[src/rtl/idli_sqi_rd_buf_m.sv]
// idli_sqi_rd_buf_m: assembles big-endian SQI read nibbles into 16b words and replays them little-endian.
// Optional sticky overflow flag enabled by defining IDLI_SQI_RD_BUF_OVF_EN.
module idli_sqi_rd_buf_m #(
    parameter int DEPTH = 2
) (
    input  logic                     i_rdb_gck,
    input  logic                     i_rdb_rst,
    input  logic [1:0]               i_rdb_ctr,
    input  logic                     i_rdb_capture,
    input  logic [3:0]               i_rdb_sqi_data,
    input  logic                     i_rdb_flush,
    input  logic                     i_rdb_rd,
    output logic [3:0]               o_rdb_data,
    output logic                     o_rdb_vld,
    output logic [$clog2(DEPTH):0]   o_rdb_cnt,
    output logic                     o_rdb_ovf
);
    localparam int AW = $clog2(DEPTH);

    logic [15:0]   asm_q, asm_d;
    logic [15:0]   mem_q [DEPTH];
    logic [15:0]   word;
    logic [AW-1:0] wr_q, wr_d, rd_q, rd_d;
    logic [AW:0]   cnt_q, cnt_d;
    logic [1:0]    idx_q, idx_d;
    logic          push, pop, rd_ok, full, acc;

    assign word      = {asm_q[15:4], i_rdb_sqi_data};
    assign full      = cnt_q == (AW+1)'(DEPTH);
    assign o_rdb_vld = cnt_q != '0;
    assign push      = i_rdb_capture && i_rdb_ctr == 2'd3 && !i_rdb_flush;
    assign rd_ok     = i_rdb_rd && o_rdb_vld && !i_rdb_flush;
    assign pop       = rd_ok && idx_q == 2'd3;
    // A final-nibble pop frees a slot in the same edge, so a push onto a full FIFO still lands.
    assign acc       = push && (!full || pop);

    always_comb begin
        asm_d = asm_q;
        if (i_rdb_capture)
            asm_d[{~i_rdb_ctr, 2'b00} +: 4] = i_rdb_sqi_data;
    end

    always_comb begin
        wr_d  = i_rdb_flush ? '0 : acc ? wr_q + AW'(1) : wr_q;
        rd_d  = i_rdb_flush ? '0 : pop ? rd_q + AW'(1) : rd_q;
        idx_d = i_rdb_flush ? 2'd0 : rd_ok ? idx_q + 2'd1 : idx_q;
        cnt_d = i_rdb_flush ? '0 : cnt_q + (AW+1)'(acc) - (AW+1)'(pop);
    end

    always_ff @(posedge i_rdb_gck) begin
        asm_q <= asm_d;
        if (acc && !i_rdb_rst)
            mem_q[wr_q] <= word;
    end

    always_ff @(posedge i_rdb_gck) begin
        if (i_rdb_rst) begin
            wr_q  <= '0;
            rd_q  <= '0;
            cnt_q <= '0;
            idx_q <= 2'd0;
        end else begin
            wr_q  <= wr_d;
            rd_q  <= rd_d;
            cnt_q <= cnt_d;
            idx_q <= idx_d;
        end
    end

`ifdef IDLI_SQI_RD_BUF_OVF_EN
    logic ovf_q, ovf_d;

    assign ovf_d = ovf_q | (push && full && !pop);

    always_ff @(posedge i_rdb_gck) begin
        if (i_rdb_rst)
            ovf_q <= 1'b0;
        else
            ovf_q <= ovf_d;
    end

    assign o_rdb_ovf = ovf_q;
`else
    assign o_rdb_ovf = 1'b0;
`endif

    assign o_rdb_cnt  = cnt_q;
    assign o_rdb_data = mem_q[rd_q][{idx_q, 2'b00} +: 4];
endmodule

[config.mk]
export PLATFORM = asap7
export DESIGN_NAME = idli_sqi_rd_buf_m
export DESIGN_NICKNAME = d
export VERILOG_FILES = /design/src/rtl/idli_sqi_rd_buf_m.sv
export SDC_FILE = /design/constraint.sdc
export NUM_CORES = 1
export LEC_CHECK = 0
export BUFFER_PORTS_ARGS = -buffer_cell BUFx4_ASAP7_75t_R
export CELL_PAD_IN_SITES_DETAIL_PLACEMENT = 0
export CELL_PAD_IN_SITES_GLOBAL_PLACEMENT = 1
export CORE_UTILIZATION = 53
export CORNER = WC
export DETAILED_ROUTE_END_ITERATION = 10
export MAX_ROUTING_LAYER = M5
export PLACE_DENSITY_LB_ADDON = 0.1
export SYNTH_ARGS = -nofsm -noshare
export SYNTH_HDL_FRONTEND = slang
export SYNTH_SLANG_ARGS = --single-unit
[constraint.sdc]
# times in ps, capacitances in fF
create_clock -name i_rdb_gck -period 1170 [get_ports i_rdb_gck]
set_input_delay 58.5 -clock i_rdb_gck [delete_from_list [all_inputs] [get_ports i_rdb_gck]]
set_output_delay 58.5 -clock i_rdb_gck [all_outputs]
set_load 1 [all_outputs]
* Yosys cells after proc, flatten, opt, wreduce, memory -nomap -nowiden
Memory sizes are Yosys's and may differ from the RTL's. A register that Yosys moved wholly into a read port is not among the register bits. Index checks and enable logic that the tools add are counted.
Cells by class: add/subtract/negate cells 6, shift-type cells 3, multiplexer cells 5, reductions and logical operators 13, equality and inequality tests 3, bitwise gates (word level) 1
Operators with widths (count):
- 16-bit bitwise mux | 1
- 4-bit by 6-bit variable shift with 16-bit output, first input constant | 1
- 16-bit by 5-bit variable part select with 4-bit output | 1
- 4-bit by 6-bit variable part select with 16-bit output | 1
- 1-bit logical AND | 7
- 2-bit == test, second input constant | 3
- 4-bit negation with 6-bit output | 1
- 1-bit 2-to-1 mux | 4
- 1-bit zero test | 3
- 1-bit adder, second input constant | 2
- 2-bit by 1-bit adder with 2-bit output | 1
- 2-bit by 1-bit adder with 2-bit output, second input constant | 1
- 2-bit NOT | 1
- 2-bit nonzero test | 1
- 2-bit OR reduction | 1
- 2-bit by 1-bit subtractor with 2-bit output | 1
- 1-bit logical OR | 1
Word-level totals: output and inout port bits 8, logic and storage cells 37, flip-flop bits (word level) 22, memories kept 1, input port bits 11, bits in writable memories 32
Memories:
- mem_q | depth 2, bits a word 16, read ports 1, clocked after memory_dff 1, write ports 1, line 21 | logic [15:0] mem_q [DEPTH];

* Longest topological paths before layout
Gate-level depths: netlist of run 1.
word-level depth 9, mapped depth 7, depth with buffers taken out 5

* Least setup slack after synthesis of run 1
OpenSTA, ideal clock, no wires.
path kind register -> register, from register cnt_q[0] (netlist: o_rdb_cnt[0]), to memory mem_q[1][3], path buffers 2, slack 760.3 ps, data arrival time 381.5 ps, cell stages (with the launch flop) 7, clock period less this slack 409.7 ps, library setup time 28.2 ps, required time 1141.8 ps, cells stage by stage DFFHQNx1 AND2x2 OR5x1 BUFx3 AOI21x1 BUFx6f OA21x2
On the way: longest elaborated chain between the ends 9, elaborated cells between the ends (all ways) 11, those cells by class 1 x eq/ne; 2 x mux; 8 x reduce/logical
Ends and longest elaborated chain:
- from (decl) | line 24 | logic [AW:0] cnt_q, cnt_d;
- from (signal assigned) | line 65 | cnt_q <= cnt_d;
- 2-bit nonzero test | line 30 | assign o_rdb_vld = cnt_q != '0;
- 1-bit logical AND (2 in a row) | line 32 | assign rd_ok = i_rdb_rd && o_rdb_vld && !i_rdb_flush;
- 1-bit logical AND | line 33 | assign pop = rd_ok && idx_q == 2'd3;
- 1-bit logical OR (*) | line 35 | assign acc = push && (!full || pop);
- 1-bit logical AND (*) | line 35
- 1-bit logical AND (*) | line 52 | if (acc && !i_rdb_rst)
- 1-bit 2-to-1 mux (*) | line 52
- 1-bit 2-to-1 mux (implied by the code) (*) | line 53 | mem_q[wr_q] <= word;
- to (decl) | line 21
Every way passes the cells marked *; elsewhere a longest branch is shown, timed or not.

* Worst setup path after layout of run 1
from register idx_q[0], to output o_rdb_data[0]
On the way: longest elaborated chain between the ends 1
Ends and longest elaborated chain:
- from (decl) | line 25 | logic [1:0] idx_q, idx_d;
- from (signal assigned) | line 66 | idx_q <= idx_d;
- 16-bit by 5-bit variable part select with 4-bit output | line 88 | assign o_rdb_data = mem_q[rd_q][{idx_q, 2'b00} +: 4];
- to (decl) | line 13 | output logic [3:0] o_rdb_data,
No other way between the ends.

==> results.json, run 1 <==
{
  "place_congestion": 0.5253,
  "viasPerCell": 6.578,
  "ir_worst_vdd_mv": 0.6477,
  "fin_setup_tns_ps": 0,
  "dr.pass1.iters": 2,
  "rows": 32,
  "synth_comb_area_leader": "compound AO/OA/AOI/OAI gates",
  "max_freq_mhz": 1617,
  "fillCellCount": 421,
  "syn_nets": 311,
  "finalHoldViolCount": 0,
  "syn_avg_cell_area_um2": 0.1350,
  "grt_max_degree": 33,
  "fin_nets": 318,
  "relSlewSlack_pct": 29.41,
  "cts_root_buf": "BUFx2",
  "min_from": "i_rdb_sqi_data[2]",
  "p_per_area_mw_per_mm2": 2337,
  "cts_resized": 0,
  "final_cell_mix": "58 x INVx1, 50 x DFFHQNx1, 36 x OA21x2, 32 x AO211x2, 23 x AO21x1",
  "cp_data_arrival_time_ps": 560,
  "ioPinCount": 19,
  "track_usage_pct": 9.898,
  "clkTransAtPathRegs_ps": 81,
  "io_buffers": 17,
  "die_y_um": 10.74,
  "setup_viol": 0,
  "postCtsSetupRepairBufs": 0,
  "dpl.hpwl_um": 485.7,
  "synth_compound_area_share_pct": 38.19,
  "core_um2": 75.12,
  "fp.dieArea_um2": 115.4,
  "p_leak_nw": 505.7,
  "yosys.area_share.xor_xnor_pct": 0.7919,
  "maxCapViolCount": 0,
  "synth_seq_cells": 51,
  "drt_wl_total_um": 690,
  "outcome": "completed",
  "vias": 2447,
  "grt-ovfl-total": 0,
  "critPathCaptureType": "primary output",
  "cts_tree": "done",
  "grt_pass1_vias": 2160,
  "multi_input_area_um2": 21.27,
  "clk_latency_ps": 91,
  "htree_levels": 2,
  "m3_wirelength_um": 316,
  "yosysSeqAreaShare_pct": 36.72,
  "numCtsBuffers": 5,
  "fin_crit_sh_pct": 52.87,
  "final_cells": 372,
  "min_period_ps": 618.6,
  "diodes": 0,
  "die_w_um": 10.74,
  "start_kind": "flop",
  "tightestPinTransition_ps": 225.9,
  "cts.sinks": 51,
  "grt_pass1_wl_um": 1067,
  "placed_cells": 364,
  "syn_to_final_growth_pct": 7.776,
  "cts.path.max_buffers": 2,
  "final_max_slew_viol_count": 0,
  "path_class": "flop to primary output",
  "regArea_um2": 14.89,
  "postRouteAntennaNets": 0,
  "hp-class": "input port to flop",
  "postSynthCellCount": 300,
  "cts_hold_buf": 0,
  "drc": 0,
  "drt_iter0_markers": 72,
  "ys_types": 24,
  "clock_skew_ps": 11.60,
  "synthAdderAreaFrac_pct": 0,
  "wl_m2_um": 320,
  "worst-path-max-fanout": 15,
  "drive_gt1_share_pct": 39.29,
  "rsz0062_at_grt": "no",
  "synthSimpleGateAreaFrac_pct": 13.53,
  "reg2reg_from": "idx_q[0]$_SDFFE_PP0P_",
  "start_util_pct": 53.92,
  "startpoint": "idx_q[0]$_SDFFE_PP0P_",
  "wl_per_cell_um": 1.855,
  "mostFrequentLayoutCell": "INVx1",
  "syn_area_um2": 40.50,
  "synth_warnings": 1,
  "wl_m4_um": 39,
  "crit_required_ps": 1112
}
area by class of cell:
class	instances	share of cell area [%]
repair buffers	21	4.643
clock buffers	7	2.104
flip-flops and latches	51	34.10
tie cells	1	0.1002
inverters	58	5.812
multi-input cells	169	48.73
clock inverters	1	0.2338
well taps	64	4.275
layer usage:
layer  part of all wire, %  GRT usage (%)
M2                      46          19.31
M6                       0              -
M5                     2.0          1.901
M4                     5.7          1.650
M3                      46          14.23
M7                       0              -
power breakdown:
| part | switching (mW) | leakage (nW) | internal (mW) | total [mW] |
|---|---|---|---|---|
| registers | 0.00326 | 147 | 0.0506 | 0.0540 |
| logic | 0.00879 | 340 | 0.0130 | 0.0222 |
| clock network | 0.0139 | 18.3 | 0.0119 | 0.0258 |
| total | 0.0260 | 506 | 0.0756 | 0.102 |
state kept, by name, indices dropped and copies added (netlist names), named ones only:
signal / count
mem_q: 32
idx_q: 2
wr_q: 1
o_rdb_cnt: 2
rd_q: 1
asm_q: 12
critical path, cell delays in order (launching register included):
cell and delay (ps):
DFFHQNx1 167, INVx1 92, OA211x2 89, AO21x1 40, OA21x2 38, BUFx4 40
synth_stat cells (all sizes together):
master	instances	area share, %
OR5	3	0.86
AND3	5	1.1
AND5	3	0.86
AOI21	2	0.58
OR3	10	2.2
XNOR2	2	0.79
DFFHQN	51	37
AND4	5	1.3
AO31	2	1.2
OA31	1	0.54
OR4	1	0.25
NAND2	13	3.0
OA21	36	9.1
AND2	5	1.1
INV	58	6.3
OA211	12	3.5
AO211	32	18
TIELO	1	0.11
BUF	21	4.4
AO21	23	5.0
NOR2	14	3.0
stage by stage:
step	setup WS, ps	utilization, %	power, mW	cell area [um2]	hold slack [ps]
floorplan	760.3	-	0.07355	40.50	71.23
global route	529.9	58.11	0.1047	43.65	0.9009
global placement	653.7	56.75	0.07767	42.63	100.5
finish	551.4	58.11	0.1020	43.65	6.168
detailed placement	650.5	56.75	0.07782	42.63	100.3
CTS	555.8	58.11	0.1023	43.65	5.168
final timing paths:
check                                        endpoint  slack, ps  depth (start not counted)
worst min-delay path               asm_q[6]$_DFFE_PP_          6                          2
worst max-delay path                    o_rdb_data[0]        551                          5
worst max register to register  mem_q[0][2]$_DFFE_PP_        621                          4
worst min register to register  mem_q[1][6]$_DFFE_PP_         99                          2
kinds of logic (layout without fill, tap and decap cells):
logic type | after synthesis | count (layout)
compound gates | 108 | 108
simple gates | 59 | 59
buf+inv | 79 | 87
flops | 51 | 51
other cells | 1 | 1
xor+xnor | 2 | 2
Power figures use the tool's default switching activity.
==> inputs of run 2 (changes only) <==
Settings changed: CORE_UTILIZATION 53 to 44.
Clock period 1170 ps to 560 ps, I/O delays scaled along.
==> run 2 against run 1 <==
Power rose by 100%. Die area rose by 17%. Register-to-register slack got worse by 560 ps. Non-clock buffer count rose by 19. Cell area rose by 3.1%. Critical path depth rose by 1. Worst setup slack got worse by 520 ps. Via count rose by 3.4%. Global-route usage fell by 1.3 points.
==> results.json, run 2 (synthesized netlist as in run 1, its figures left out) <==
{
  "fin_setup_tns_ps": 0,
  "crit_required_ps": 532,
  "reg2reg_from": "o_rdb_cnt[0]$_SDFF_PP0_",
  "maxCapViolCount": 0,
  "cts_root_buf": "BUFx2",
  "critPathCaptureType": "primary output",
  "final_cells": 397,
  "cp_slowest_stage_delay_ps": 143,
  "slowest_stage": "DFFHQNx2",
  "drc": 0,
  "fin_crit_sh_pct": 94.53,
  "die_y_um": 11.59,
  "max_freq_mhz": 1889,
  "p_leak_nw": 527.2,
  "setup_viol": 0,
  "diodes": 0,
  "cp-endpoint": "o_rdb_data[0]",
  "grt_pass1_wl_um": 1118,
  "dr.pass1.iters": 4,
  "reg2regPathDepth": 5,
  "outcome": "completed",
  "largestRegisters": "mem_q: 32 flops, asm_q: 12 flops",
  "top_layer_used": "M5",
  "path_class": "flop to primary output",
  "rsz0062_at_grt": "no",
  "tightestPinTransition_ps": 236.8,
  "cp.depth": 6,
  "start_kind": "flop",
  "postRouteAntennaNets": 0,
  "mostFrequentLayoutCell": "INVx1",
  "clkTransAtPathRegs_ps": 81,
  "r2r_slack_ps": 61,
  "ioPinCount": 19,
  "cts.path.max_buffers": 2,
  "wl_m4_um": 34,
  "wl_m2_um": 344,
  "grt_pass1_vias": 2219,
  "fp.dieArea_um2": 134.4,
  "place_congestion": 0.5598,
  "start_util_pct": 44.84,
  "cp_top_family": "flip-flops",
  "worst-path-max-fanout": 13,
  "drt_wl_total_um": 729,
  "vias": 2529,
  "relSlewSlack_pct": 26.01,
  "final_max_slew_viol_count": 0,
  "cp_num_buf_inv": 2,
  "min_period_ps": 529.4,
  "numCtsBuffers": 5,
  "cp_data_arrival_time_ps": 501,
  "postCtsSetupRepairBufs": 0,
  "wl_per_cell_um": 1.836,
  "clk_latency_ps": 90,
  "placed_cells": 377,
  "finalHoldViolCount": 0,
  "path_cells": "BUFx2 > NAND2x1 > OA211x2 > OR3x1 > OA21x2 > BUFx4",
  "clock_skew_ps": 10.79,
  "drt_iter0_markers": 58,
  "fin_nets": 337,
  "r2r-end": "mem_q[1][11]$_DFFE_PP_",
  "largest_register_ffs": 32,
  "cts_tree": "done",
  "m3_wirelength_um": 338,
  "final_cell_mix": "58 x INVx1, 50 x DFFHQNx1, 36 x OA21x2, 32 x AO211x2, 26 x BUFx2",
  "dpl.hpwl_um": 512.8,
  "grt_max_degree": 34,
  "drive_gt1_share_pct": 42.81,
  "grt-ovfl-total": 0,
  "die_w_um": 11.59,
  "hp-class": "input port to flop",
  "largest_register": "mem_q",
  "ir_worst_vdd_mv": 1.476,
  "syn_to_final_growth_pct": 11.16,
  "io_buffers": 17,
  "track_usage_pct": 8.570,
  "cts.sinks": 51,
  "rows": 35,
  "p_per_area_mw_per_mm2": 4553,
  "core_um2": 90.32,
  "viasPerCell": 6.370,
  "htree_levels": 2
}
[run 2: layout make-up]
cell class	instances	area (um2)
multi-input cells	169	21.27
clock buffers	6	0.5686
inverters	58	2.537
flip-flops and latches	51	14.89
repair buffers	40	3.441
clock inverters	2	0.2333
tie cells	1	0.04374
well taps	70	2.041
fillers	485	45.30
[run 2: per-stage QoR]
| step | hold slack, ps | cell area, um2 | worst slack (ps) | util, % | power, mW |
|---|---|---|---|---|---|
| floorplan | 40.73 | 40.50 | 150.3 | - | 0.1531 |
| global placement | 85.14 | 43.35 | 89.78 | 47.99 | 0.1621 |
| detailed placement | 85.24 | 43.35 | 82.32 | 47.99 | 0.1622 |
| CTS | 1.650 | 44.95 | 26.99 | 49.77 | 0.2061 |
| global route | 6.446 | 45.02 | 11.89 | 49.85 | 0.2113 |
| finish | 10.12 | 45.02 | 30.64 | 49.85 | 0.2050 |
[run 2: metal layers]
layer  up-vias  GRT usage, %
M7           -             -
M6           0             -
M5           0         1.286
M4          14         1.537
M3          70         12.85
M2        1375         16.33
M1        1070             -
[run 2: report_power, final]
part           leakage (nW)  switching (mW)  internal [mW]
clock                  13.2          0.0295         0.0156
combinational           367          0.0186         0.0281
sequential              147         0.00687          0.106
total                   527          0.0550          0.149
[run 2: repair_timing]
action,CTS,global route
resized for setup,0,0
hold buffers,11,1
hold endpoints to repair,23,1
endpoints found under the setup margin,0,0
[run 2: worst min path at each step]
stage,cells after the start,to,slack [ps],startpoint
finish,4,asm_q[15]$_DFFE_PP_,10,i_rdb_ctr[1]
global route,4,asm_q[15]$_DFFE_PP_,6,i_rdb_ctr[1]
CTS,4,wr_q$_SDFFE_PP0P_,2,i_rdb_flush
detailed placement,2,asm_q[9]$_DFFE_PP_,85,i_rdb_sqi_data[1]
global placement,2,asm_q[9]$_DFFE_PP_,85,i_rdb_sqi_data[1]
floorplan,1,asm_q[10]$_DFFE_PP_,41,i_rdb_sqi_data[2]
[run 2: worst register-to-register path: stages, from the launching register on]
cell and delay (ps):
DFFHQNx1 115, AND2x2 48, OR5x1 60, BUFx2 138, AO211x2 86, OA21x2 32
==> inputs of run 3 (changes only) <==
Settings changed: CORE_MARGIN set to 0.75.
==> run 3 against run 2 <==
Power rose by 2.5%. Final cell count shrank 0.50%. Global-route usage grew 1.1 points. Via count is 0.83% higher. Worst hold slack worse by 5.5 ps. Cell area about the same. Clock power increased by 12%. Maximum frequency rose by 1.4%. Clock skew up 1.0 ps. Worst setup slack better by 7.4 ps. Clock-buffer cell count rose by 1. Critical path type unchanged. Largest cell class unchanged.
==> results.json, run 3 (synthesized netlist as in run 1, its figures left out) <==
{
  "outcome": "completed",
  "start_kind": "flop",
  "internal_power_mw": 0.1569,
  "power_mw": 0.2101,
  "diodes": 0,
  "clock_skew_ps": 11.83,
  "htree_levels": 2,
  "clkTransAtPathRegs_ps": 72,
  "numCtsBuffers": 5,
  "track_usage_pct": 9.644,
  "relSlewSlack_pct": 49.10,
  "crit_required_ps": 532,
  "combPwrFrac_pct": 22.3,
  "fin_crit_sh_pct": 93.20,
  "setup_slack_ps": 38.07,
  "pwr-share-clk_pct": 24.0,
  "io_buffers": 17,
  "place_congestion": 0.5798,
  "cts.path.max_buffers": 2,
  "die_y_um": 11.09,
  "grt_pass1_vias": 2260,
  "drc": 0,
  "fin_nets": 335,
  "rsz0062_at_grt": "no",
  "maxCapViolCount": 0,
  "finalHoldViolCount": 0,
  "cts_tree": "done",
  "postRouteAntennaNets": 0,
  "path_class": "flop to primary output",
  "switchingPower_mw": 0.05273,
  "cts.sinks": 51,
  "final_cell_mix": "58 x INVx1, 50 x DFFHQNx1, 36 x OA21x2, 32 x AO211x2, 26 x BUFx2",
  "p_leak_nw": 531.8,
  "viasPerCell": 6.456,
  "mostFrequentLayoutCell": "INVx1",
  "pre_cts_slack_ps": 128.9,
  "postCtsSetupRepairBufs": 0,
  "drt_wl_total_um": 724,
  "final_max_slew_viol_count": 0,
  "cts_resized": 0,
  "drive_gt1_share_pct": 42.46,
  "syn_to_final_growth_pct": 11.27,
  "clk_latency_ps": 89,
  "ioPinCount": 19,
  "setup_viol": 0,
  "fin_setup_tns_ps": 0,
  "p_seq_share_pct": 53.7,
  "min_period_ps": 521.9,
  "drt_iter0_markers": 25,
  "hold-worst-slack_ps": 4.589,
  "max_freq_mhz": 1916,
  "wl_per_cell_um": 1.833,
  "grt-ovfl-total": 0,
  "tightestPinTransition_ps": 162.9,
  "die_w_um": 11.09,
  "largest_register_ffs": 32,
  "ir_worst_vdd_mv": 1.247,
  "dr.pass1.iters": 2,
  "worst-path-max-fanout": 14,
  "rows": 35,
  "p_per_area_mw_per_mm2": 4663,
  "critPathCaptureType": "primary output",
  "start_util_pct": 44.84,
  "grt_pass1_wl_um": 1139,
  "netSwitchingFraction_pct": 25.09,
  "hp-class": "input port to flop",
  "cts_root_buf": "BUFx2",
  "fp.dieArea_um2": 123.1,
  "core_um2": 90.32,
  "dpl.hpwl_um": 518.2,
  "vias": 2550,
  "grt_max_degree": 25,
  "cp_data_arrival_time_ps": 494,
  "largest_register": "mem_q",
  "largestRegisters": "mem_q: 32 flops, asm_q: 12 flops",
  "final_core_util_pct": 49.90
}
[run 3: changes by cell type in the layout (fill, tap and decap cells not counted)]
cell / delta
BUFx3: -2
INVx3: +1
INVx6: -2
BUFx24: +1
BUFx10: -1
BUFx6f: +1
[run 3: cell type report]
class	count	area (um2)
Fill cell	446	45.26
Timing Repair Buffer	38	3.339
Multi-Input combinational cell	169	21.27
Clock buffer	7	0.8748
Tie cell	1	0.04374
Inverter	58	2.537
Sequential cell	51	14.89
Tap cell	70	2.041
Clock inverter	1	0.07290
[run 3: path summary, 6_finish.rpt]
| kind | start | endpoint | slack (ps) | cells after the start |
|---|---|---|---|---|
| worst max-delay path | flop | o_rdb_data[1] | 38 | 6 |
| worst min-delay path | i_rdb_capture | asm_q[14]$_DFFE_PP_ | 5 | 3 |
| worst max register to register | o_rdb_cnt[0]$_SDFF_PP0_ | mem_q[1][8]$_DFFE_PP_ | 114 | 5 |
| worst min register to register | mem_q[0][2]$_DFFE_PP_ | mem_q[0][2]$_DFFE_PP_ | 99 | 2 |
[run 3: what timing repair did]
action / CTS / global route
hold endpoints to repair: 18 / 2
endpoints found under the setup margin: 0 / 0
hold buffers: 8 / 1
[run 3: power by group through the flow]
stage | logic [mW] | clock network (mW) | registers, mW
after floorplan | 0.0376 | 0 | 0.116
after global placement | 0.0463 | 0 | 0.116
after detailed placement | 0.0462 | 0 | 0.116
after CTS | 0.0472 | 0.0512 | 0.113
after global routing | 0.0498 | 0.0539 | 0.114
final | 0.0469 | 0.0505 | 0.113
[run 3: critical path, cell delays in order (launching register included)]
cell and delay [ps]:
DFFHQNx2 142, BUFx2 78, NAND2x1 19, OA211x2 55, OR3x1 45, OA21x2 27, BUFx4 40
[run 3: layer usage]
metal / global-route usage [%] / vias up / wire, um
M4: 1.709 / 17 / 22
M1: - / 1066 / -
M6: - / 0 / 0
M7: - / - / 0
M5: 1.675 / 0 / 12
M2: 18.44 / 1418 / 343
M3: 14.26 / 49 / 346
[run 3: per-stage QoR]
step / cells / cell area, um2
floorplan: 300 / 40.50
global placement: 378 / 43.46
detailed placement: 378 / 43.46
CTS: 394 / 44.99
global route: 395 / 45.07
finish: 395 / 45.07
